### src/rtl/dsp19x2_fir_sequencer_pkg.sv
// Shared types and constants for the DSP19X2 FIR sequencer.
//   seq_state_t : sequencer FSM states (IDLE, TAP)
//   NUM_TAPS, B_W, Z_W, FIFO_DEPTH, TAG_STAGES : datapath geometry
//   fb_sel(k)   : FEEDBACK code that selects stored coefficient k
package dsp19x2_seq_pkg;

    typedef enum logic {IDLE, TAP} seq_state_t;

    localparam int NUM_TAPS   = 4;
    localparam int B_W        = 9;
    localparam int Z_W        = 19;
    localparam int FIFO_DEPTH = 2;
    localparam int TAG_STAGES = 6;

    function automatic logic [2:0] fb_sel(input logic [1:0] k);
        return {1'b1, k};
    endfunction

endpackage

### src/rtl/dsp19x2_fir_sequencer_if.sv
// Sample-in / result-out stream interface of the FIR sequencer.
//   IN_VALID/IN_READY/IN_B1/IN_B2     : dual-channel sample pair stream
//   OUT_VALID/OUT_READY/OUT_Y1/OUT_Y2 : dual-channel FIR result stream
// Modports: slave = sequencer, master = producer/consumer environment.
interface dsp19x2_fir_sequencer_if;
    import dsp19x2_seq_pkg::*;

    logic           IN_VALID;
    logic           IN_READY;
    logic [B_W-1:0] IN_B1;
    logic [B_W-1:0] IN_B2;
    logic           OUT_VALID;
    logic           OUT_READY;
    logic [Z_W-1:0] OUT_Y1;
    logic [Z_W-1:0] OUT_Y2;

    modport slave (
        input  IN_VALID, IN_B1, IN_B2, OUT_READY,
        output IN_READY, OUT_VALID, OUT_Y1, OUT_Y2
    );

    modport master (
        output IN_VALID, IN_B1, IN_B2, OUT_READY,
        input  IN_READY, OUT_VALID, OUT_Y1, OUT_Y2
    );

endinterface

### src/rtl/dsp19x2_fir_sequencer_res_fifo.sv
// dsp19x2_seq_res_fifo: 2-entry result FIFO with occupancy output.
//   clk, rst_n : clock, asynchronous active-low reset
//   push, din  : write one entry (never into a full FIFO unless popping too)
//   pop        : consumer takes the head; ignored when empty
//   dout       : head entry, or the last popped entry while empty
//   count      : occupancy 0..2
module dsp19x2_seq_res_fifo
    import dsp19x2_seq_pkg::*;
#(
    parameter int W = 2 * Z_W
) (
    input  logic         clk,
    input  logic         rst_n,
    input  logic         push,
    input  logic [W-1:0] din,
    input  logic         pop,
    output logic [W-1:0] dout,
    output logic [1:0]   count
);

    logic [FIFO_DEPTH-1:0][W-1:0] mem;
    logic                         wr_ptr;
    logic                         rd_ptr;
    logic [W-1:0]                 last;
    logic                         pop_ok;

    assign pop_ok = pop && (count != 2'd0);
    // Empty FIFO keeps presenting what the consumer saw last.
    assign dout   = (count == 2'd0) ? last : mem[rd_ptr];

    always_ff @(posedge clk or negedge rst_n) begin
        if (!rst_n) begin
            mem    <= '0;
            wr_ptr <= 1'b0;
            rd_ptr <= 1'b0;
            last   <= '0;
            count  <= 2'd0;
        end else begin
            if (push) begin
                mem[wr_ptr] <= din;
                wr_ptr      <= ~wr_ptr;
            end
            if (pop_ok) begin
                last   <= mem[rd_ptr];
                rd_ptr <= ~rd_ptr;
            end
            count <= count + 2'(push) - 2'(pop_ok);
        end
    end

    // Credit upstream must make an overflowing push impossible.
    assert property (@(posedge clk) disable iff (!rst_n)
        !(push && !pop_ok && count == 2'd2));

endmodule

### src/rtl/dsp19x2_fir_sequencer.sv
// dsp19x2_fir_sequencer: drives one DSP19X2 in multiply-accumulate mode
// through 4-tap FIR passes over a dual-channel sample stream.
//   CLK, RESET        : clock, asynchronous active-low reset
//   strm (slave)      : sample-in and result-out valid/ready streams
//   B1, B2            : tap operands from the per-channel delay lines
//   FEEDBACK          : coefficient select {1, tap}; 0 when idle
//   LOAD_ACC          : restarts the accumulator on tap 0
//   SHIFT_RIGHT       : constant SHIFT
//   Z1, Z2            : DSP results, captured DSP_LATENCY cycles after tap 3
//   OVF_CNT           : only with DSP19X2_SEQ_OVF_CNT_EN defined; saturating
//                       count of pushed results at 19'h3FFFF / 19'h40000
module dsp19x2_fir_sequencer
    import dsp19x2_seq_pkg::*;
#(
    parameter int DSP_LATENCY = 2,
    parameter int SHIFT       = 0
) (
    input  logic                      CLK,
    input  logic                      RESET,
    dsp19x2_fir_sequencer_if.slave    strm,
    output logic [B_W-1:0]            B1,
    output logic [B_W-1:0]            B2,
    output logic [2:0]                FEEDBACK,
    output logic                      LOAD_ACC,
    output logic [4:0]                SHIFT_RIGHT,
    input  logic [Z_W-1:0]            Z1,
    input  logic [Z_W-1:0]            Z2
`ifdef DSP19X2_SEQ_OVF_CNT_EN
    ,
    output logic [7:0]                OVF_CNT
`endif
);

    seq_state_t                     state_q, state_d;
    logic [1:0]                     tap_q, tap_d;
    logic                           armed;
    logic [NUM_TAPS-1:0][B_W-1:0]   d1, d2;
    logic [TAG_STAGES-1:0]          tag_pipe;
    logic [1:0]                     inflight;
    logic [1:0]                     fifo_count;
    logic                           last_tap, credit, in_ready, accept;
    logic                           push, pop;

    assign SHIFT_RIGHT = 5'(SHIFT);

    assign last_tap = (state_q == TAP) && (tap_q == 2'd3);
    // Passes in flight plus queued results may never exceed the FIFO depth,
    // so every result has a slot reserved when it is accepted.
    assign credit   = ({1'b0, inflight} + {1'b0, fifo_count}) < 3'(FIFO_DEPTH);
    // armed keeps IN_READY low during and just after reset.
    assign in_ready = armed && ((state_q == IDLE) || last_tap) && credit;
    assign accept   = strm.IN_VALID && in_ready;
    assign push     = tag_pipe[DSP_LATENCY-1];
    assign pop      = strm.OUT_READY && strm.OUT_VALID;

    assign strm.IN_READY  = in_ready;
    assign strm.OUT_VALID = (fifo_count != 2'd0);

    always_comb begin
        state_d  = state_q;
        tap_d    = tap_q;
        B1       = '0;
        B2       = '0;
        FEEDBACK = 3'b000;
        LOAD_ACC = 1'b0;
        case (state_q)
            IDLE: begin
                if (accept) begin
                    state_d = TAP;
                    tap_d   = 2'd0;
                end
            end
            TAP: begin
                B1       = d1[tap_q];
                B2       = d2[tap_q];
                FEEDBACK = fb_sel(tap_q);
                LOAD_ACC = (tap_q == 2'd0);
                tap_d    = tap_q + 2'd1;
                // Back-to-back pass: tap 3 wraps straight to tap 0.
                if (last_tap && !accept) state_d = IDLE;
            end
            default: state_d = IDLE;
        endcase
    end

    always_ff @(posedge CLK or negedge RESET) begin
        if (!RESET) begin
            state_q  <= IDLE;
            tap_q    <= 2'd0;
            armed    <= 1'b0;
            d1       <= '0;
            d2       <= '0;
            tag_pipe <= '0;
            inflight <= 2'd0;
        end else begin
            state_q  <= state_d;
            tap_q    <= tap_d;
            armed    <= 1'b1;
            if (accept) begin
                d1 <= {d1[NUM_TAPS-2:0], strm.IN_B1};
                d2 <= {d2[NUM_TAPS-2:0], strm.IN_B2};
            end
            // Tag follows tap 3 down the DSP pipeline to time the Z capture.
            tag_pipe <= {tag_pipe[TAG_STAGES-2:0], last_tap};
            inflight <= inflight + 2'(accept) - 2'(push);
        end
    end

    // Passes are at least 4 cycles apart, so the tag pipe never holds
    // more than two tags.
    assert property (@(posedge CLK) disable iff (!RESET)
        $countones(tag_pipe) <= 2);

    dsp19x2_seq_res_fifo #(.W(2 * Z_W)) u_fifo (
        .clk   (CLK),
        .rst_n (RESET),
        .push  (push),
        .din   ({Z1, Z2}),
        .pop   (pop),
        .dout  ({strm.OUT_Y1, strm.OUT_Y2}),
        .count (fifo_count)
    );

`ifdef DSP19X2_SEQ_OVF_CNT_EN
    logic z_ext;
    assign z_ext = (Z1 == 19'h3FFFF) || (Z1 == 19'h40000) ||
                   (Z2 == 19'h3FFFF) || (Z2 == 19'h40000);

    always_ff @(posedge CLK or negedge RESET) begin
        if (!RESET)                                OVF_CNT <= 8'd0;
        else if (push && z_ext && OVF_CNT != 8'hFF) OVF_CNT <= OVF_CNT + 8'd1;
    end
`endif

endmodule

### src/flat_wrapper.sv
// flat-port wrapper written by rule: the top's interface ports become plain ports
module dsp19x2_fir_sequencer_flat import dsp19x2_seq_pkg::*;
#(
    parameter int DSP_LATENCY = 2,
    parameter int SHIFT       = 0
)
  (CLK, RESET, B1, B2, FEEDBACK, LOAD_ACC, SHIFT_RIGHT, Z1, Z2, strm_IN_VALID, strm_IN_B1, strm_IN_B2, strm_OUT_READY, strm_IN_READY, strm_OUT_VALID, strm_OUT_Y1, strm_OUT_Y2);
  dsp19x2_fir_sequencer_if strm_i ();
  input  logic CLK;
  input  logic RESET;
  output logic [B_W-1:0] B1;
  output logic [B_W-1:0] B2;
  output logic [2:0] FEEDBACK;
  output logic LOAD_ACC;
  output logic [4:0] SHIFT_RIGHT;
  input  logic [Z_W-1:0] Z1;
  input  logic [Z_W-1:0] Z2;
  input wire logic [$bits(strm_i.IN_VALID)-1:0] strm_IN_VALID;
  input wire logic [$bits(strm_i.IN_B1)-1:0] strm_IN_B1;
  input wire logic [$bits(strm_i.IN_B2)-1:0] strm_IN_B2;
  input wire logic [$bits(strm_i.OUT_READY)-1:0] strm_OUT_READY;
  output wire logic [$bits(strm_i.IN_READY)-1:0] strm_IN_READY;
  output wire logic [$bits(strm_i.OUT_VALID)-1:0] strm_OUT_VALID;
  output wire logic [$bits(strm_i.OUT_Y1)-1:0] strm_OUT_Y1;
  output wire logic [$bits(strm_i.OUT_Y2)-1:0] strm_OUT_Y2;
  assign strm_i.IN_VALID = strm_IN_VALID;
  assign strm_i.IN_B1 = strm_IN_B1;
  assign strm_i.IN_B2 = strm_IN_B2;
  assign strm_i.OUT_READY = strm_OUT_READY;
  assign strm_IN_READY = strm_i.IN_READY;
  assign strm_OUT_VALID = strm_i.OUT_VALID;
  assign strm_OUT_Y1 = strm_i.OUT_Y1;
  assign strm_OUT_Y2 = strm_i.OUT_Y2;
  dsp19x2_fir_sequencer #(.DSP_LATENCY(DSP_LATENCY), .SHIFT(SHIFT)) u_core (.CLK(CLK), .RESET(RESET), .strm(strm_i), .B1(B1), .B2(B2), .FEEDBACK(FEEDBACK), .LOAD_ACC(LOAD_ACC), .SHIFT_RIGHT(SHIFT_RIGHT), .Z1(Z1), .Z2(Z2));
endmodule
### config.mk
export PLATFORM = ihp-sg13g2
export DESIGN_NAME = dsp19x2_fir_sequencer_flat
export DESIGN_NICKNAME = d
export VERILOG_FILES = /design/src/rtl/dsp19x2_fir_sequencer_pkg.sv /design/src/rtl/dsp19x2_fir_sequencer_if.sv /design/src/rtl/dsp19x2_fir_sequencer_res_fifo.sv /design/src/rtl/dsp19x2_fir_sequencer.sv /design/src/flat_wrapper.sv
export SDC_FILE = /design/constraint.sdc
export NUM_CORES = 1
export LEC_CHECK = 0
export ABC_AREA = 1
export ABC_CLOCK_PERIOD_IN_PS = 1300
export BUFFER_PORTS_ARGS = -buffer_cell sg13g2_buf_2
export CORE_ASPECT_RATIO = 0.5
export CORE_MARGIN = 18
export CORE_UTILIZATION = 58
export DETAILED_ROUTE_END_ITERATION = 7
export PLACE_DENSITY = 0.9
export SLEW_MARGIN = 20
export SYNTH_ARGS = -nofsm -noshare
export SYNTH_HDL_FRONTEND = slang
export SYNTH_HIERARCHICAL = 1
export SYNTH_SLANG_ARGS = --single-unit
export TNS_END_PERCENT = 100
### constraint.sdc
create_clock -name CLK -period 1.3 [get_ports CLK]
set_input_delay 0.13 -clock CLK [delete_from_list [all_inputs] [get_ports CLK]]
set_output_delay 0.13 -clock CLK [all_outputs]
set_load 0.1 [all_outputs]
### ihp-sg13g2_excerpts/config.mk
# From ihp-sg13g2/config.mk (excerpt)
# A value set with ?= is a default, which the design's own settings replace.
export DONT_USE_CELLS += \
sg13g2_lgcp_1 \
sg13g2_sighold \
sg13g2_slgcp_1 \
sg13g2_dfrbp_2
export CORE_MARGIN ?= 17.5
export PLACE_DENSITY ?= 0.65
export MIN_ROUTING_LAYER    ?= Metal2
export MAX_ROUTING_LAYER    ?= Metal5
### ihp-sg13g2_excerpts/tech.lef
# From ihp-sg13g2/lef/sg13g2_tech.lef (excerpt)
LAYER Metal1
  TYPE ROUTING ;
  DIRECTION HORIZONTAL ;
  PITCH 0.42 ;
  WIDTH 0.16 ;
END Metal1
LAYER Metal2
  TYPE ROUTING ;
  DIRECTION VERTICAL ;
  PITCH 0.48 ;
  WIDTH 0.20 ;
END Metal2
LAYER Metal3
  TYPE ROUTING ;
  DIRECTION HORIZONTAL ;
  PITCH 0.42 ;
  WIDTH 0.20 ;
END Metal3
LAYER Metal4
  TYPE ROUTING ;
  DIRECTION VERTICAL ;
  PITCH 0.48 ;
  WIDTH 0.20 ;
END Metal4
LAYER Metal5
  TYPE ROUTING ;
  DIRECTION HORIZONTAL ;
  PITCH 0.42 ;
  WIDTH 0.20 ;
END Metal5
# From ihp-sg13g2/lef/sg13g2_stdcell.lef (excerpt)
SITE CoreSite
  CLASS CORE ;
  SIZE 0.48 BY 3.78 ;
END CoreSite
### ihp-sg13g2_excerpts/setRC.tcl
# From ihp-sg13g2/setRC.tcl (excerpt)
# Resistance in kohm and capacitance in pF, per um of wire. Final timing uses extracted values instead.
set_layer_rc -layer Metal2 -resistance 2.53519E-03 -capacitance 1.69121E-04
set_layer_rc -layer Metal3 -resistance 1.54329E-03 -capacitance 1.82832E-04
set_layer_rc -layer Metal4 -resistance 6.31424E-04 -capacitance 1.66454E-04
set_layer_rc -layer Metal5 -resistance 6.84051E-04 -capacitance 8.57431E-05
set_wire_rc -signal -resistance 2.07259E-03 -capacitance 1.73072E-04
set_wire_rc -clock -resistance 2.48603E-03 -capacitance 1.44812E-04
### ihp-sg13g2_excerpts/cells.lib
/* Parts of the Liberty data used for synthesis and timing (excerpt, values as in the source). It
   holds, for a selection of cell families, the type with the most instances after synthesis (run
   1). Some cells of the worst setup path after layout (run 1) are included. Some of that path's
   arcs have their delay table, with only the index points near the path's slews and loads. Further
   tables are examples, with their first few index points only. Everything else is left out. */
/* ihp-sg13g2/lib/sg13g2_stdcell_typ_1p20V_25C.lib */
library (sg13g2_stdcell_typ_1p20V_25C) {
  delay_model : table_lookup;
  capacitive_load_unit (1,pf);
  leakage_power_unit : "1pW";
  time_unit : "1ns";
  voltage_unit : "1V";
  input_threshold_pct_fall : 50;
  input_threshold_pct_rise : 50;
  nom_temperature : 25;
  nom_voltage : 1.2;
  output_threshold_pct_fall : 50;
  output_threshold_pct_rise : 50;
  slew_lower_threshold_pct_fall : 20;
  slew_lower_threshold_pct_rise : 20;
  slew_upper_threshold_pct_fall : 80;
  slew_upper_threshold_pct_rise : 80;
  operating_conditions (sg13g2_stdcell_typ_1p20V_25C) {
    process : 1;
    temperature : 25;
    voltage : 1.2;
  }
  power_lut_template (POWER_7x7ds1) {
    variable_1 : input_transition_time;
    variable_2 : total_output_net_capacitance;
  }
  lu_table_template (TIMING_DELAY_7x7ds1) {
    variable_1 : input_net_transition;
    variable_2 : total_output_net_capacitance;
  }
  power_lut_template (passive_POWER_7x1ds1) {
    variable_1 : input_transition_time;
  }
  cell (sg13g2_buf_8) {
    area : 23.5872;
    pin (X) {
      direction : "output";
      function : "A";
      timing () {
        related_pin : "A";
        timing_sense : positive_unate;
        timing_type : combinational;
        cell_rise (TIMING_DELAY_7x7ds1) {
          index_1 ("0.0966, 0.174, 0.3294");
          index_2 ("0.001, 0.1872, 0.312");
          values ( \
            "0.0936785, 0.167695, 0.211413", \
            "0.118276, 0.194256, 0.23788", \
            "0.153844, 0.234287, 0.277558" \
          );
        }
        cell_fall (TIMING_DELAY_7x7ds1) {
          index_1 ("0.0186, 0.0966, 0.174");
          index_2 ("0.001, 0.1872, 0.312");
          values ( \
            "0.0630408, 0.128584, 0.164302", \
            "0.100198, 0.166951, 0.202729", \
            "0.124937, 0.193854, 0.229647" \
          );
        }
      }
    }
    pin (A) {
      direction : "input";
      capacitance : 0.00856578;
    }
  }
  cell (sg13g2_dfrbpq_1) {
    area : 48.9888;
    cell_leakage_power : 510.516;
    pin (Q) {
      direction : "output";
      function : "IQ";
    }
    pin (CLK) {
      direction : "input";
      capacitance : 0.00276968;
      internal_power () {
        rise_power (passive_POWER_7x1ds1) {
          index_1 ("0.0186, 0.0966");
          values ( \
            "0.0110468, 0.0106605" \
          );
        }
      }
    }
    pin (D) {
      direction : "input";
      capacitance : 0.00141962;
    }
    pin (RESET_B) {
      direction : "input";
      capacitance : 0.00508666;
    }
    ff (IQ,IQN) {
      clear : "RESET_B'";
      clocked_on : "CLK";
      next_state : "D";
    }
  }
  cell (sg13g2_dfrbpq_2) {
    area : 50.8032;
    pin (Q) {
      direction : "output";
      function : "IQ";
      timing () {
        related_pin : "CLK";
        timing_sense : non_unate;
        timing_type : rising_edge;
        cell_fall (TIMING_DELAY_7x7ds1) {
          index_1 ("0.0186, 0.0966");
          index_2 ("0.001, 0.0468");
          values ( \
            "0.166796, 0.229169", \
            "0.204373, 0.266674" \
          );
        }
      }
    }
    pin (CLK) {
      direction : "input";
      capacitance : 0.00277906;
    }
    pin (D) {
      direction : "input";
      capacitance : 0.00142328;
    }
    pin (RESET_B) {
      direction : "input";
      capacitance : 0.00513072;
    }
    ff (IQ,IQN) {
      clear : "RESET_B'";
      clocked_on : "CLK";
      next_state : "D";
    }
  }
  cell (sg13g2_inv_1) {
    area : 5.4432;
    cell_leakage_power : 63.0032;
    pin (Y) {
      direction : "output";
      function : "!(A)";
    }
    pin (A) {
      direction : "input";
      capacitance : 0.00286745;
    }
  }
  cell (sg13g2_nand2_1) {
    area : 7.2576;
    cell_leakage_power : 81.2456;
    pin (Y) {
      direction : "output";
      function : "!(A*B)";
      timing () {
        related_pin : "B";
        timing_sense : negative_unate;
        timing_type : combinational;
        cell_fall (TIMING_DELAY_7x7ds1) {
          index_1 ("0.174, 0.3294, 0.6408");
          index_2 ("0.001, 0.0234, 0.039");
          values ( \
            "0.0739712, 0.196359, 0.264002", \
            "0.0923331, 0.247586, 0.323694", \
            "0.116725, 0.327295, 0.421046" \
          );
        }
      }
    }
    pin (A) {
      direction : "input";
      capacitance : 0.00288593;
    }
    pin (B) {
      direction : "input";
      capacitance : 0.00297812;
    }
  }
  cell (sg13g2_o21ai_1) {
    area : 9.072;
    cell_leakage_power : 126.64;
    pin (Y) {
      direction : "output";
      function : "!((A1+A2)*B1)";
      timing () {
        related_pin : "A1";
        timing_sense : negative_unate;
        timing_type : combinational;
        cell_rise (TIMING_DELAY_7x7ds1) {
          index_1 ("0.0186, 0.0966");
          index_2 ("0.001, 0.0234");
          values ( \
            "0.0668415, 0.223627", \
            "0.0953483, 0.256032" \
          );
        }
      }
      internal_power () {
        related_pin : "B1";
        rise_power (POWER_7x7ds1) {
          index_1 ("0.0186, 0.0966");
          index_2 ("0.001, 0.0234");
          values ( \
            "0.00172614, 0.00224959", \
            "0.00156982, 0.00200902" \
          );
        }
      }
    }
    pin (A1) {
      direction : "input";
      capacitance : 0.00337155;
    }
    pin (A2) {
      direction : "input";
      capacitance : 0.0033406;
    }
    pin (B1) {
      direction : "input";
      capacitance : 0.00320963;
    }
  }
}
-- After elaboration in Yosys (flattened, before gate mapping)
Cells that the tools add are included.
- add/subtract/negate cells: 6
- bitwise operators: 3
- equal/unequal tests: 2
- muxes and demuxes: 19
- reduce and logical (&&, ||, !) cells: 13
- magnitude comparators: 5
- operators by type and width (cell ; number):
    $mux 38 ; 4
    $bwmux 76 ; 1
    $demux 38 s1 ; 1
    $bmux 9 s2 ; 2
    $mux 9 ; 4
    $logic_and 1x1->1 ; 8
    $add 2x1->2 ; 2
    $logic_not 2->1 ; 2
    $lt 1x2->1 const B ; 2
    $pmux 2 s2 ; 1
    $sub 2x1->2 ; 2
    $add 2x2->3 ; 1
    $lt 2x3->1 const B ; 1
    $lt 3x2->1 const B ; 1
    $mux 1 ; 3
    $mux 3 ; 1
    $not 1->1 ; 3
    $add 2x1->2 const B ; 1
    $eq 2x2->1 const B ; 1
    $mux 2 ; 1
    $ne 2x1->1 const B ; 1
    $pmux 1 s2 ; 1
    $reduce_bool 2->1 ; 1
    $ge 1x1->1 const B ; 1
    other kinds (2) ; 2
- logic and storage cells: 67
- register bits after elaboration: 198

-- Longest topological paths before layout
Gate-level depths: netlist (run 1).
- depth after elaboration: 10
- mapped depth: 10

-- By module
The synthesis (run 1) kept the hierarchy.
- by module, submodules not included (module ; instances ; area an instance (um2) ; cells an instance):
    dsp19x2_seq_res_fifo ; 1 ; 10490.9 ; 675
    dsp19x2_fir_sequencer ; 1 ; 6800.4 ; 367

-- Least setup slack after synthesis (run 1)
No wires, ideal clock.
- path kind: register -> register
- start point: register u_core.tap_q[1]
- end point: register u_core.inflight[1]
- data required time: 1.181 ns
- stages on the path, launching flop included: 10
- slack: -0.282 ns
- period minus slack after synthesis: 1.582 ns
- arrival: 1.463 ns
- cells stage by stage: dfrbpq_1 -> buf_8 -> nand2_2 -> nand2_2 -> nor2b_1 -> nand3_1 -> nand2_2 -> nor2b_1 -> nand2_1 -> nand2_1
- cells in the longest elaborated chain, start to end: 8
- RTL lines (item ; RTL line ; RTL):
    start: declaration ; dsp19x2_fir_sequencer.sv:35 ; logic [1:0] tap_q, tap_d;
    start signal: assignment ; dsp19x2_fir_sequencer.sv:97 ; tap_q <= tap_d;
    $eq 2x2->1 ; dsp19x2_fir_sequencer.sv:46 ; assign last_tap = (state_q == TAP) && (tap_q == 2'd3);
    $logic_and 1x1->1 ; dsp19x2_fir_sequencer.sv:46 ;
    $logic_or 1x1->1 ; dsp19x2_fir_sequencer.sv:51 ; assign in_ready = armed && ((state_q == IDLE) || last_tap) && credit;
    $logic_and 1x1->1 (2 in a row) ; dsp19x2_fir_sequencer.sv:51 ;
    named net strm_IN_READY ; flat_wrapper.sv:22 ; output wire logic [$bits(strm_i.IN_READY)-1:0] strm_IN_READY;
    $logic_and 1x1->1 ; dsp19x2_fir_sequencer.sv:52 ; assign accept = strm.IN_VALID && in_ready;
    $add 2x1->2 ; dsp19x2_fir_sequencer.sv:105 ; inflight <= inflight + 2'(accept) - 2'(push);
    $sub 2x1->2 ; dsp19x2_fir_sequencer.sv:105 ;
    end signal: assignment ; dsp19x2_fir_sequencer.sv:105 ;
    end: declaration ; dsp19x2_fir_sequencer.sv:39 ; logic [1:0] inflight;
The timed path passes the listed nets, and every way through them passes these cells.
A chain may end at the register's enable or synchronous reset.

-- Worst setup path in the final report (run 1)
- start point: register u_core.u_fifo.rd_ptr
- end point: output strm_OUT_Y1[17]
- cells in the longest elaborated chain, start to end: 3
- RTL lines (item ; RTL line ; RTL):
    start: declaration ; dsp19x2_fir_sequencer_res_fifo.sv:23 ; logic rd_ptr;
    start signal: assignment ; dsp19x2_fir_sequencer_res_fifo.sv:45 ; rd_ptr <= ~rd_ptr;
    $mux 38 (not written as such) (2 in a row) ; dsp19x2_fir_sequencer_res_fifo.sv:29 ; assign dout = (count == 2'd0) ? last : mem[rd_ptr];
    $mux 38 ; dsp19x2_fir_sequencer_res_fifo.sv:29 ;
    end: declaration ; flat_wrapper.sv:24 ; output wire logic [$bits(strm_i.OUT_Y1)-1:0] strm_OUT_Y1;
Every way passes these cells. The select of a mux whose other input is x is not followed.

-- The excerpt's cells in the synthesized netlist (run 1)
- cells by type (library cell ; number ; area of all instances (um2)):
    nand2_1 ; 251 ; 1821.7
    o21ai_1 ; 233 ; 2113.8
    dfrbpq_1 ; 198 ; 9699.8
    inv_1 ; 148 ; 805.6
    buf_8 ; 34 ; 802.0
    other types (22) ; 178 ; 2048.5
    total ; 1042 ; 17291.2

-- Cell delays on the worst setup path of the routed design (run 1)
Extracted parasitics: loads include the wires, and delays are computed at the effective capacitance, not at the whole load.
- path kind: register -> output
- launch clock arrival: 0.3741 ns
- arc by arc (library cell ; arc ; transitions ; input wire delay (ns) ; input transition (ns) ; fanout ; load capacitance (pF) ; cell delay (ns) ; arrival at the output (ns)):
    dfrbpq_2 ; CLK -> Q ; rise -> fall ; 0.0000 ; 0.0310 ; 3 ; 0.0292 ; 0.2111 ; 0.5852
    buf_8 ; A -> X ; fall -> fall ; 0.0001 ; 0.0571 ; 7 ; 0.0798 ; 0.1076 ; 0.6928
    buf_16 ; A -> X ; fall -> fall ; 0.0039 ; 0.0461 ; 5 ; 0.0392 ; 0.0827 ; 0.7794
    buf_8 ; A -> X ; fall -> fall ; 0.0015 ; 0.0240 ; 1 ; 0.0091 ; 0.0684 ; 0.8494
    o21ai_1 ; A1 -> Y ; fall -> rise ; 0.0002 ; 0.0192 ; 2 ; 0.0154 ; 0.1674 ; 1.0169
    nand2_1 ; B -> Y ; rise -> fall ; 0.0003 ; 0.1814 ; 1 ; 0.0088 ; 0.1177 ; 1.1349
    o21ai_1 ; B1 -> Y ; fall -> rise ; 0.0001 ; 0.0775 ; 1 ; 0.0164 ; 0.1076 ; 1.2426
    buf_8 ; A -> X ; rise -> rise ; 0.0003 ; 0.1901 ; 1 ; 0.1121 ; 0.1644 ; 1.4072
- arrival: 1.4123 ns
- data required time: 1.1700 ns
- slack: -0.2423 ns

==> results.md, run 1 <==
- Final hold analysis gives a worst-case slack of 0.0598 ns.
- The depth of the CTS H-tree is 5.
- The checks that failed: max-fanout violations, negative setup slack.
- The first-pass GRT wire length is 65300 um.
- From synthesis to final layout, the design area changed by 39.9%.
- For this configuration, the core starts out at a cell density of 0.586.
- The TritonCTS clock tree is done.
- The number of ports placed on the die boundary is about 130.
- For the pin with the worst max-slew slack, the measured transition is 0.274 ns.
- After detailed routing, the number of vias per cell comes to ~6.9.
- The min-delay analysis places its worst path in the category input pin to flip-flop.
- Counting distinct cell types in the post-synthesis netlist gives 27.
- The launch instance of the worst min-delay path is strm_IN_VALID.
- The first detailed-routing pass ran for 5 iterations.
- The die span in x is between 200 and 300 um.
- In the detailed route, the total length drawn on Metal4 is 6320 um.
- The setup slack at placement is 0.0528 ns.
- The register cell area after layout is 9710 sq um.
- The average instance in the mapped netlist occupies 16.6 sq um.
- The global-route congestion overflow total is 0.
- The simple logic cell fraction of the synthesized area is 0.137.
- In the layout the commonest cells are sg13g2_o21ai_1 (233), sg13g2_nand2_1 (229), sg13g2_dfrbpq_1 (192).
- Counting I/O delays and the setup requirement, the final critical path takes 1.54 ns.
- Of the post-synthesis cell area, the part taken by muxes is 0.0283.
- The number of well taps is 0.
- Wires add up to 47700 um.
- The clock root buffer master is sg13g2_buf_8.
- The power density of the placed cells is about 900 nW/um^2.
- By area, the combinational part of the netlist is dominated by compound AO/OA/AOI/OAI gates.
- The area share of xor/xnor cells in the synthesized design is 0.00336.
- The fraction of the yosys area taken by sequential cells is 0.561.
- The detail-routed net length per standard cell is approximately 34 um.
- Setup repair after global routing could not meet its margin everywhere.
- Max-cap violations in this run came to 0.
- The leakage power summed over all cells is approximately 0.65 uW.
- The number of clock buffers added by TritonCTS is 49.
- Port buffering added 121 buffers.
- In this run the critical register-to-register path is launched from u_core/u_fifo/count[0]$_DFF_PN0_.
- The clock latency of the later-clocked register in the worst-skew pair is about 0.38 ns.
- The Metal2 wire length is 24200 um.
- The design draws 21500 uW.
- The sink count of the clock tree is just under 200.
- STA classifies the critical path startpoint as a flip-flop.
- The total die area is around 44000 sq um.
- The post-route worst setup slack is -0.242 ns.
- STA classifies the critical path endpoint as an output port.
- The maximum vdd ir drop is 12300 uV.
- The area of the multi-input gates is 5660 sq um.
- The number of failing hold endpoints at the final stage was 0.
- The total of endpoints with negative setup slack in the final report is 56.
- The core region area is 29500 sq um.
- The endpoint required time on the critical path is between 1 and 1.5 ns.
- The initial antenna violation count is 0.
- Summed over all nets, wire length on Metal3 after detailed routing comes to 17000 um.
- During synthesis, Yosys emitted a total of 5 warnings.
- For this run, the post-layout net count is 1474.
- Derived from the worst setup path, the maximum achievable clock frequency is between 0.6 and 0.7 GHz.
- The total via count after detailed routing is approximately 9900.
- The most common library cell in the layout ignoring fill and taps is sg13g2_o21ai_1.
- Entering global routing, the biggest net connects 17 pins.
- The via count of the first global-routing pass is 8860.
- The clock-pin slew on the worst setup and hold paths is 0.03 ns.
- Measured along the y axis, the die boundary spans 158 um.
- The fraction of the mapped netlist area in compound gates is 0.149.
- After synthesis the netlist holds a flip-flop and latch count of 198.
- The maximum net fanout on the critical path is 7.
- The launching element of the worst setup path is u_core/u_fifo/rd_ptr$_DFFE_PN0P_.
- The detail route stage leaves a number of antenna-violating nets equal to 0.
- The routability-driven placement congestion ratio is slightly below 0.5.
- The flow ran to the end, but the final reports show violations.
- The count of unresolved DRC violations after routing is 0.
- For this run, the total global-route usage over all layers was measured as 0.126.
- The max-fanout violation count is 1.
- The repair_antennas step left the layout with diodes totalling 0.
- After filler insertion, the fill cell instance count of the layout stands at 825.
- The proportion of layout cells with a drive suffix above 1 is 0.230.
- No sink is reached through more buffers than the 3 on the longest clock path.
- Of the available clock period, the critical path in the final layout requires 1.19.
- After synthesis the cells add up to 17300 sq um.
- Data on the critical path arrives at its endpoint at approximately 1.4 ns.
- The number of core rows is 32.
- The worst pin sits at a relative slew slack of 0.891.
- The worst setup path is of the flip-flop to output port kind.
- The final max-slew violation count is 0.
- In this run, the number of DRC markers left after iteration 0 of detailed routing was slightly above 1000.
- The cell count after synthesis came out at 1042.
- The detailed placement HPWL is 24500 um.
- The worst setup skew after layout is 0.0146 ns.
## registers in the layout, summed over array words and instances, names as in the netlist
name                  count
u_core/u_fifo/mem        76
u_core/d1                36
u_core/u_fifo/count       2
u_core/u_fifo/last       38
u_core/inflight           2
u_core/u_fifo/rd_ptr      1
u_core/tap_q              2
u_core/u_fifo/wr_ptr      1
u_core/d2                36
u_core/armed              1
u_core/tag_pipe           2
u_core/state_q            1
## area by class of cell
type,instances,area share
timing repair buffer,388,0.265
multi-input combinational,622,0.234
clock inverter,6,0.00135
sequential,198,0.401
inverter,149,0.0342
clock buffer,50,0.0625
tie,6,0.00180
## layer usage
layer,up-vias,global-route usage,share of wire
Metal1,4231,-,-
Metal2,4696,0.365,0.51
Metal3,893,0.156,0.36
Metal4,37,0.0111,0.13
Metal5,-,0,0.0028
## report_power, final
group	internal, uW	switching [uW]
logic	3050	3930
clock network	3680	2030
registers	8680	159
total	15400	6120
## final timing paths
check / endpoint / slack, ns / cells after the start
setup / recovery: strm_OUT_Y1[17] / -0.24 / 7
hold / removal: u_core/inflight[0]$_DFF_PN0_ / 0.06 / 4
setup reg to reg: u_core/u_fifo/last[19]$_DFFE_PN0P_ / 0.02 / 10
hold reg to reg: u_core/tag_pipe[1]$_DFF_PN0_ / 0.19 / 0
max in group asynchronous: u_core/u_fifo/mem[22]$_DFFE_PN0P_ / 0.78 / 4
min in group asynchronous: u_core/d2[1]$_DFFE_PN0P_ / 0.09 / 2
## Yosys cell counts
cell type,count,area share
sg13g2_buf_1,15,0.0063
sg13g2_nand2_2,5,0.0031
sg13g2_buf_8,34,0.046
sg13g2_xor2_1,3,0.0025
sg13g2_dfrbpq_1,198,0.56
sg13g2_a21oi_1,23,0.012
sg13g2_inv_1,148,0.047
sg13g2_nor2b_1,2,0.0010
sg13g2_buf_2,10,0.0052
sg13g2_nor2_2,3,0.0019
sg13g2_tielo,1,0.00042
sg13g2_nand3_1,7,0.0037
sg13g2_tiehi,1,0.00042
sg13g2_buf_4,9,0.0076
sg13g2_xnor2_1,1,0.00084
sg13g2_nand2b_2,1,0.00084
sg13g2_o21ai_1,233,0.12
sg13g2_nor3_1,2,0.0010
sg13g2_inv_2,1,0.00042
sg13g2_and2_1,1,0.00052
sg13g2_mux2_1,27,0.028
sg13g2_or2_1,1,0.00052
sg13g2_nand2_1,251,0.11
sg13g2_nor2_1,43,0.018
sg13g2_a221oi_1,18,0.015
sg13g2_nand4_1,1,0.00063
sg13g2_buf_16,3,0.0079
## cell families (layout without fill, tap and decap cells)
logic type	after synthesis	in the layout
flip-flops	198	198
other	2	6
multiplexers	27	27
buffers and inverters	220	593
XOR/XNOR	4	4
AO/OA/AOI/OAI	274	274
AND/OR/NAND/NOR	317	317
## critical path: stages, from the launching register on
cell and delay [ns]:
sg13g2_dfrbpq_2 0.21, sg13g2_buf_8 0.11, sg13g2_buf_16 0.08, sg13g2_buf_8 0.07
sg13g2_o21ai_1 0.17, sg13g2_nand2_1 0.12, sg13g2_o21ai_1 0.11, sg13g2_buf_8 0.16
## stage by stage
step                utilization  TNS, ns  std cells  cell area (sq um)
floorplan                     -    -1.93       1046              17400
global placement          0.676        0       1247              19900
global route              0.820   -12.18       1419              24200
CTS                       0.794    -5.03       1381              23400
detailed placement        0.676        0       1247              19900
finish                    0.820    -7.46       1419              24200
## repair_timing
action	4_1_cts	5_1_grt
hold buffers	56	0
hold endpoints to repair	93	0
setup endpoints to repair	58	131
pin swaps	47	53
gates cloned	0	0
gates resized for setup	124	72
setup buffers	22	45
No activity file was read; power rests on OpenSTA's default activity.
==> inputs of run 2 (changes only) <==
CAP_MARGIN = 10   (was not set)
HOLD_SLACK_MARGIN = 0.08   (was not set)
==> results.md, run 2 (same netlist as run 1, synthesis figures left out) <==
- The count of unresolved DRC violations after routing is 0 (unchanged).
- The global-route congestion overflow total was 0 (unchanged).
- The endpoint required time on the critical path is 1.17 ns (about the same).
- The core region area is 29500 sq um (unchanged).
- The area growth from synthesis to layout is 39.9% (about the same).
- The switching part of the total power came to 0.286 (+0.00149).
- The max-fanout violation count came to 1 (unchanged).
- The final max-slew violation count is 0 (unchanged).
- The start-to-end type of the worst setup path is flip-flop to output port.
- The starting density of the core is 0.586 (unchanged).
- The clock latency of the later-clocked register in the worst-skew pair was 0.38 ns (about the same).
- The overall routing resource usage is 0.132 (+0.00531).
- The maximum vdd ir drop is 26600 uV (+120%).
- Setup repair after global routing could not meet its margin everywhere.
- The power density of the placed cells is 883 nW/um^2 (-0.82%).
- The checks that failed: max-fanout violations, negative setup slack.
- The actual transition at the worst max-transition pin is 0.307 ns (+0.0321 ns).
- The clock root buffer master is sg13g2_buf_8.
- Walking the worst path, the cells encountered are buf_8, buf_16, buf_1, o21ai_1, buf_2, nand2_2, o21ai_1, buf_8.
- The maximum number of pins on one net before global-route repair is 17 (unchanged).
- The count of routing violations after the opening detailed-route iteration is 1075 (+5.1%).
- Ranked by flip-flop count, first place goes to u_core/u_fifo/mem.
- The maximum net fanout on the critical path came to 7 (unchanged).
- The total chip power is 21400 uW (-0.79%).
- The switching power is 6110 uW (-0.27%).
- The min-delay analysis places its worst path in the category flip-flop to flip-flop.
- The via count of the first global-routing pass is 8951 (+1.0%).
- The kind of cell adding the most delay to the critical path is buffers and inverters.
- The number of I/O port buffers is 121 (unchanged).
- The number of nets at the end of the flow was 1478 (+0.27%).
- The relative max-transition margin is 0.878 (-0.0128).
- The final standard cell count with taps included and fillers excluded is 1423 (+0.28%).
- In the layout the commonest cells are sg13g2_o21ai_1 (233), sg13g2_nand2_1 (232), sg13g2_dfrbpq_1 (192).
- The final period utilization came to 1.22 (+0.0317).
- The leakage power summed over all cells came to 0.646 uW (-0.73%).
- The initial antenna violation count is 0 (unchanged).
- The kind of end point of the critical path is an output port.
- The clock power share is 0.267 (+0.002).
- The total die area is 44300 sq um (unchanged).
- The flow ran to the end, but the final reports show violations.
- The share of power burned in registers is 0.414 (+0.003).
- The worst setup skew after layout is 0.0159 ns (+0.00131 ns).
- The number of ports placed on the die boundary is 127 (unchanged).
- The largest registers in the layout are u_core/u_fifo/mem: 76 flops, u_core/u_fifo/last: 38 flops.
- The number of flip-flops in the largest register was 76 (unchanged).
- The routability-driven placement congestion ratio was 0.485 (unchanged).
- The number of antenna diodes is 0 (unchanged).
- The final sum of negative setup slack is -7.30 ns (+0.157 ns).
- The total via count after detailed routing is 9966 (+1.1%).
- The setup slack at placement is 0.0528 ns (unchanged).
- The TritonCTS clock tree is done.
- The number of well taps is 0 (unchanged).
- The sink count of the clock tree is 198 (unchanged).
- The clock period minus worst slack is 1.58 ns (+0.0411 ns).
- The number of iterations in the first detailed-routing pass is 5 (unchanged).
- The total of endpoints with negative setup slack in the final report came to 57 (+1.8%).
- The post-route worst setup slack is -0.283 ns (-0.0411 ns).
- The critical path buffer and inverter count came to 5 (+1).
- The detailed placement HPWL is 24500 um (unchanged).
- The clock buffer count from CTS is 49 (unchanged).
- The first-pass GRT wire length came to 67400 um (+3.3%).
- The critical path startpoint category is a flip-flop.
- The overall die height is 158 um (unchanged).
- The clock-pin slew on the worst setup and hold paths is 0.03 ns (about the same).
- The depth of the CTS H-tree is 5 (unchanged).
- The number of cells after detailed placement is 1247 (unchanged).
- The ratio of routed vias to standard cells was 7.00 (+0.82%).
- The proportion of layout cells with a drive suffix above 1 came to 0.235 (+0.00427).
- The combinational fraction of design power is 0.318 (-0.006).
- The maximum cell stage delay along the critical path is 0.22 ns (about the same).
- The detail-routed net length per standard cell came to 34.3 um (+2.1%).
- Leaving out fill and tap cells, the most frequent cell in the layout is sg13g2_o21ai_1.
- The number of core rows is 32 (unchanged).
- The peak clock frequency supported by timing is 0.632 GHz (-2.6%).
- The slowest library cell on the worst path is sg13g2_dfrbpq_2.
- The wire length reported by the detailed router was 48800 um (+2.4%).
- The number of failing hold endpoints at the final stage is 0 (unchanged).
- The deepest clock path buffer count was 3 (unchanged).
- The max-capacitance violation count is 0 (unchanged).
- The die span in x was 280 um (unchanged).
- The internal cell power is 15300 uW (-1.0%).
- The arrival time at the worst endpoint is 1.45 ns (+0.04 ns).
- The remaining antenna violation count is 0 (unchanged).
-- run 2: final cells by class --
type,count,area (sq um)
clock buffers,50,1510
clock inverters,6,32.7
fillers,848,5300
inverters,149,827
multi-input cells,622,5660
flip-flops and latches,198,9710
tie cells,6,43.5
repair buffers,392,6410
-- run 2: per-stage QoR --
stage	hold WS, ns	cell area (sq um)	util
floorplan	0.184	17400	-
global placement	0.184	19900	0.676
detailed placement	0.184	19900	0.676
CTS	0.0803	23400	0.795
global route	0.191	24200	0.820
finish	0.192	24200	0.820
-- run 2: final timing paths --
kind / from / to / slack [ns] / depth (start not counted)
hold reg to reg: u_core/tag_pipe[0]$_DFF_PN0_ / u_core/tag_pipe[1]$_DFF_PN0_ / 0.19 / 0
min in group asynchronous: RESET / u_core/d2[1]$_DFFE_PN0P_ / 0.46 / 3
max in group asynchronous: RESET / u_core/u_fifo/last[9]$_DFFE_PN0P_ / 0.41 / 5
setup reg to reg: u_core/u_fifo/rd_ptr$_DFFE_PN0P_ / u_core/u_fifo/last[35]$_DFFE_PN0P_ / -0.13 / 14
hold / removal: u_core/tag_pipe[0]$_DFF_PN0_ / u_core/tag_pipe[1]$_DFF_PN0_ / 0.19 / 0
setup / recovery: u_core/u_fifo/rd_ptr$_DFFE_PN0P_ / strm_OUT_Y1[17] / -0.28 / 8
-- run 2: repair_timing --
item / in CTS / in global routing
endpoints found under the hold margin: 95 / 2
resized for setup: 124 / 87
endpoints found under the setup margin: 58 / 131
hold buffers: 57 / 1
pin swaps: 47 / 55
setup buffers: 22 / 44
-- run 2: worst register-to-register path: cells and delay by family (launching register included) --
kind            cells  stage delay, ns
flops               1            0.23
compound gates      2            0.15
simple gates        2            0.14
buf+inv            10            0.78
-- run 2: power groups by stage --
stage               clock network [uW]  registers [uW]  logic (uW)
finish                            5720            8850        6800
global route                      5970            8870        7040
CTS                               5550            8810        5890
detailed placement                   0            8870        5030
global placement                     0            8850        4920
floorplan                            0            8830        3250
-- run 2: routing by layer --
metal,wire (um),track usage
Metal3,16900,0.160
Metal5,68,0
Metal4,6710,0.0194
Metal2,25100,0.377
==> inputs of run 3 (changes only) <==
CORE_UTILIZATION = 30   (was 58)
PLACE_DENSITY = 0.55   (was 0.9)
==> results.md, run 3 (same netlist as run 1, synthesis figures left out) <==
- The final period utilization is 1.07 (-0.146).
- The tree is rooted in a sg13g2_buf_16.
- The via count of the first global-routing pass is 8046 (-10%).
- The start-to-end type of the worst setup path is flip-flop to output port.
- The depth of the CTS H-tree was 5 (unchanged).
- The core region area is 56400 sq um (+91%).
- The power density of the placed cells is 917 nW/um^2 (+3.8%).
- The arrival time at the worst endpoint came to 1.26 ns (-0.19 ns).
- The area growth from synthesis to layout is 44.1%.
- The setup slack at placement is -0.0895 ns (-0.142 ns).
- The actual transition at the worst max-transition pin was 0.274 ns (-0.0325 ns).
- The first-pass GRT wire length is 52600 um (-22%).
- The endpoint required time on the critical path is 1.17 ns (about the same).
- The maximum vdd ir drop was 23400 uV (-12%).
- In the layout the commonest cells are sg13g2_o21ai_1 (233), sg13g2_nand2_1 (232), sg13g2_dfrbpq_1 (193).
- In this run the most used layer during global routing was Metal2.
- The ratio of routed vias to standard cells came to 5.56 (-21%).
- The sink count of the clock tree was 198 (unchanged).
- The most common library cell in the layout ignoring fill and taps is sg13g2_o21ai_1.
- The number of ports placed on the die boundary came to 127 (unchanged).
- The relative max-transition margin was 0.891 (+0.0130).
- The routability-driven placement congestion ratio came to 0.467 (-3.8%).
- The number of failing hold endpoints at the final stage is 0 (unchanged).
- The overall die height is 206 um (+30%).
- The area of all placed cells without fillers came to 24900 sq um (+3.0%).
- The run finished, with violations left.
- The total of endpoints with negative setup slack in the final report is 47 (-18%).
- The count of unresolved DRC violations after routing is 0 (unchanged).
- The maximum net fanout on the critical path is 8 (+1).
- The checks that failed: max-fanout violations, negative setup slack.
- The clock period minus worst slack is 1.39 ns (-0.190 ns).
- The largest registers in the layout are u_core/u_fifo/mem: 76 flops, u_core/u_fifo/last: 38 flops.
- The deepest clock path buffer count was 3 (unchanged).
- The wire length reported by the detailed router is 33700 um (-31%).
- The global routing usage on Metal2 came to 0.154 (-0.223).
- The global-route congestion overflow total is 0 (unchanged).
- The post-route worst setup slack is -0.0936 ns (+0.190 ns).
- The fraction of Metal3 tracks used by global routing came to 0.0816 (-0.0784).
- The number of fillers in the final layout is 3271 (+290%).
- TritonCTS built the clock tree.
- The number of antenna diodes is 0 (unchanged).
- The max-capacitance violation count is 0 (unchanged).
- The number of iterations in the first detailed-routing pass was 4 (-1).
- The number of nets at the end of the flow is 1450 (-1.9%).
- The number of I/O port buffers is 121 (unchanged).
- The total die area came to 77300 sq um (+74%).
- The worst min-delay path class is input pin to flip-flop.
- The initial antenna violation count is 0 (unchanged).
- The worst setup skew after layout was 0.00981 ns (-0.00606 ns).
- The worst slack on hold paths was 0.140 ns (-0.0527 ns).
- The clock-pin slew on the worst setup and hold paths is 0.02 ns (about the same).
- The number of core rows was 44 (+38%).
- The register cell area after layout is 9710 sq um (about the same).
- The peak clock frequency supported by timing is 0.718 GHz (+14%).
- The Metal4 track demand over resource is 0 (-0.0194).
- The die span in x came to 376 um (+34%).
- The starting density of the core is 0.307 (-0.279).
- The total placed instance area is 20400 sq um (+2.1%).
- The number of flip-flops in the largest register is 76 (unchanged).
- The critical path startpoint category is a flip-flop.
- The clock buffer count from CTS is 49 (unchanged).
- The count of routing violations after the opening detailed-route iteration came to 214 (-80%).
- The maximum number of pins on one net before global-route repair is 17 (unchanged).
- The total via count after detailed routing is 7767 (-22%).
- The max-fanout violation count was 1 (unchanged).
- The register with the highest flop count is u_core/u_fifo/mem.
- The final max-slew violation count was 0 (unchanged).
- The detail-routed net length per standard cell came to 24.2 um (-30%).
- The final core utilization is 0.442 (-0.378).
- The area of the multi-input gates is 5650 sq um (-0.29%).
- The remaining antenna violation count is 0 (unchanged).
- The clock latency of the later-clocked register in the worst-skew pair is 0.30 ns (-0.08 ns).
- Setup repair after global routing could not meet its margin everywhere.
- The proportion of layout cells with a drive suffix above 1 is 0.226 (-0.00835).
- The overall routing resource usage came to 0.0567 (-0.0749).
- The detailed placement HPWL is 25000 um (+1.9%).
- The kind of end point of the critical path is an output port.
- The leakage power summed over all cells is 2.24 uW (+250%).
- The number of well taps is 0 (unchanged).
==> run 3: cell count changes in the layout (fill, tap and decap cells not counted), moves of 3 or more <==
cell	change
sg13g2_buf_8	-50
sg13g2_buf_16	+47
sg13g2_buf_1	-13
sg13g2_buf_2	-7
sg13g2_buf_4	-3
==> run 3: final timing paths <==
check,start,to,slack (ns),cells after the start
worst min-delay path,strm_IN_VALID,u_core/inflight[0]$_DFF_PN0_,0.14,4
max in group asynchronous,RESET,u_core/u_fifo/mem[29]$_DFFE_PN0P_,0.36,4
worst max-delay path,u_core/u_fifo/count[1]$_DFF_PN0_,strm_OUT_Y1[2],-0.09,6
worst max register to register,u_core/u_fifo/count[1]$_DFF_PN0_,u_core/d1[5]$_DFFE_PN0P_,0.09,7
worst min register to register,u_core/tag_pipe[0]$_DFF_PN0_,u_core/tag_pipe[1]$_DFF_PN0_,0.19,0
min in group asynchronous,RESET,u_core/d1[9]$_DFFE_PN0P_,0.44,2
==> run 3: power breakdown <==
group / internal (uW) / total, uW / switching, uW
combinational: 2950 / 6370 / 3430
sequential: 8700 / 8810 / 106
clock: 5490 / 7670 / 2180
==> run 3: routing by layer <==
layer / wire length, um / part of all wire / vias up
Metal5: 0 / 0 / -
Metal4: 467 / 0.014 / 0
Metal3: 12800 / 0.38 / 81
Metal1: - / - / 4192
Metal2: 20400 / 0.61 / 3494
==> run 3: cell type report <==
type | count | share of cell area
Tie cell | 6 | 0.00175
Inverter | 149 | 0.0336
Clock inverter | 6 | 0.00131
Clock buffer | 51 | 0.0898
Sequential cell | 198 | 0.390
Timing Repair Buffer | 364 | 0.257
Multi-Input combinational cell | 622 | 0.227
==> run 3: timing repair <==
action / 4_1_cts / 5_1_grt
gates resized for setup: 63 / 89
setup buffers: 16 / 16
hold buffers: 57 / 0
pin swaps: 24 / 42
endpoints found under the setup margin: 61 / 76
hold endpoints to repair: 95 / 0
==> run 3: critical path: stages, from the launching register on <==
cell and delay [ns]:
sg13g2_dfrbpq_2 0.19, sg13g2_nor2_2 0.12, sg13g2_inv_8 0.09, sg13g2_buf_4 0.10, sg13g2_buf_16 0.08, sg13g2_o21ai_1 0.23, sg13g2_buf_16 0.16
==> run 3: per-stage QoR <==
stage | power [uW] | instances | TNS (ns)
after global routing | 23600 | 1396 | -7.45
after floorplan | 12100 | 1046 | -1.93
final | 22800 | 1396 | -1.86
after CTS | 22600 | 1383 | -3.47
after detailed placement | 14500 | 1253 | -0.291
after global placement | 14500 | 1252 | 0
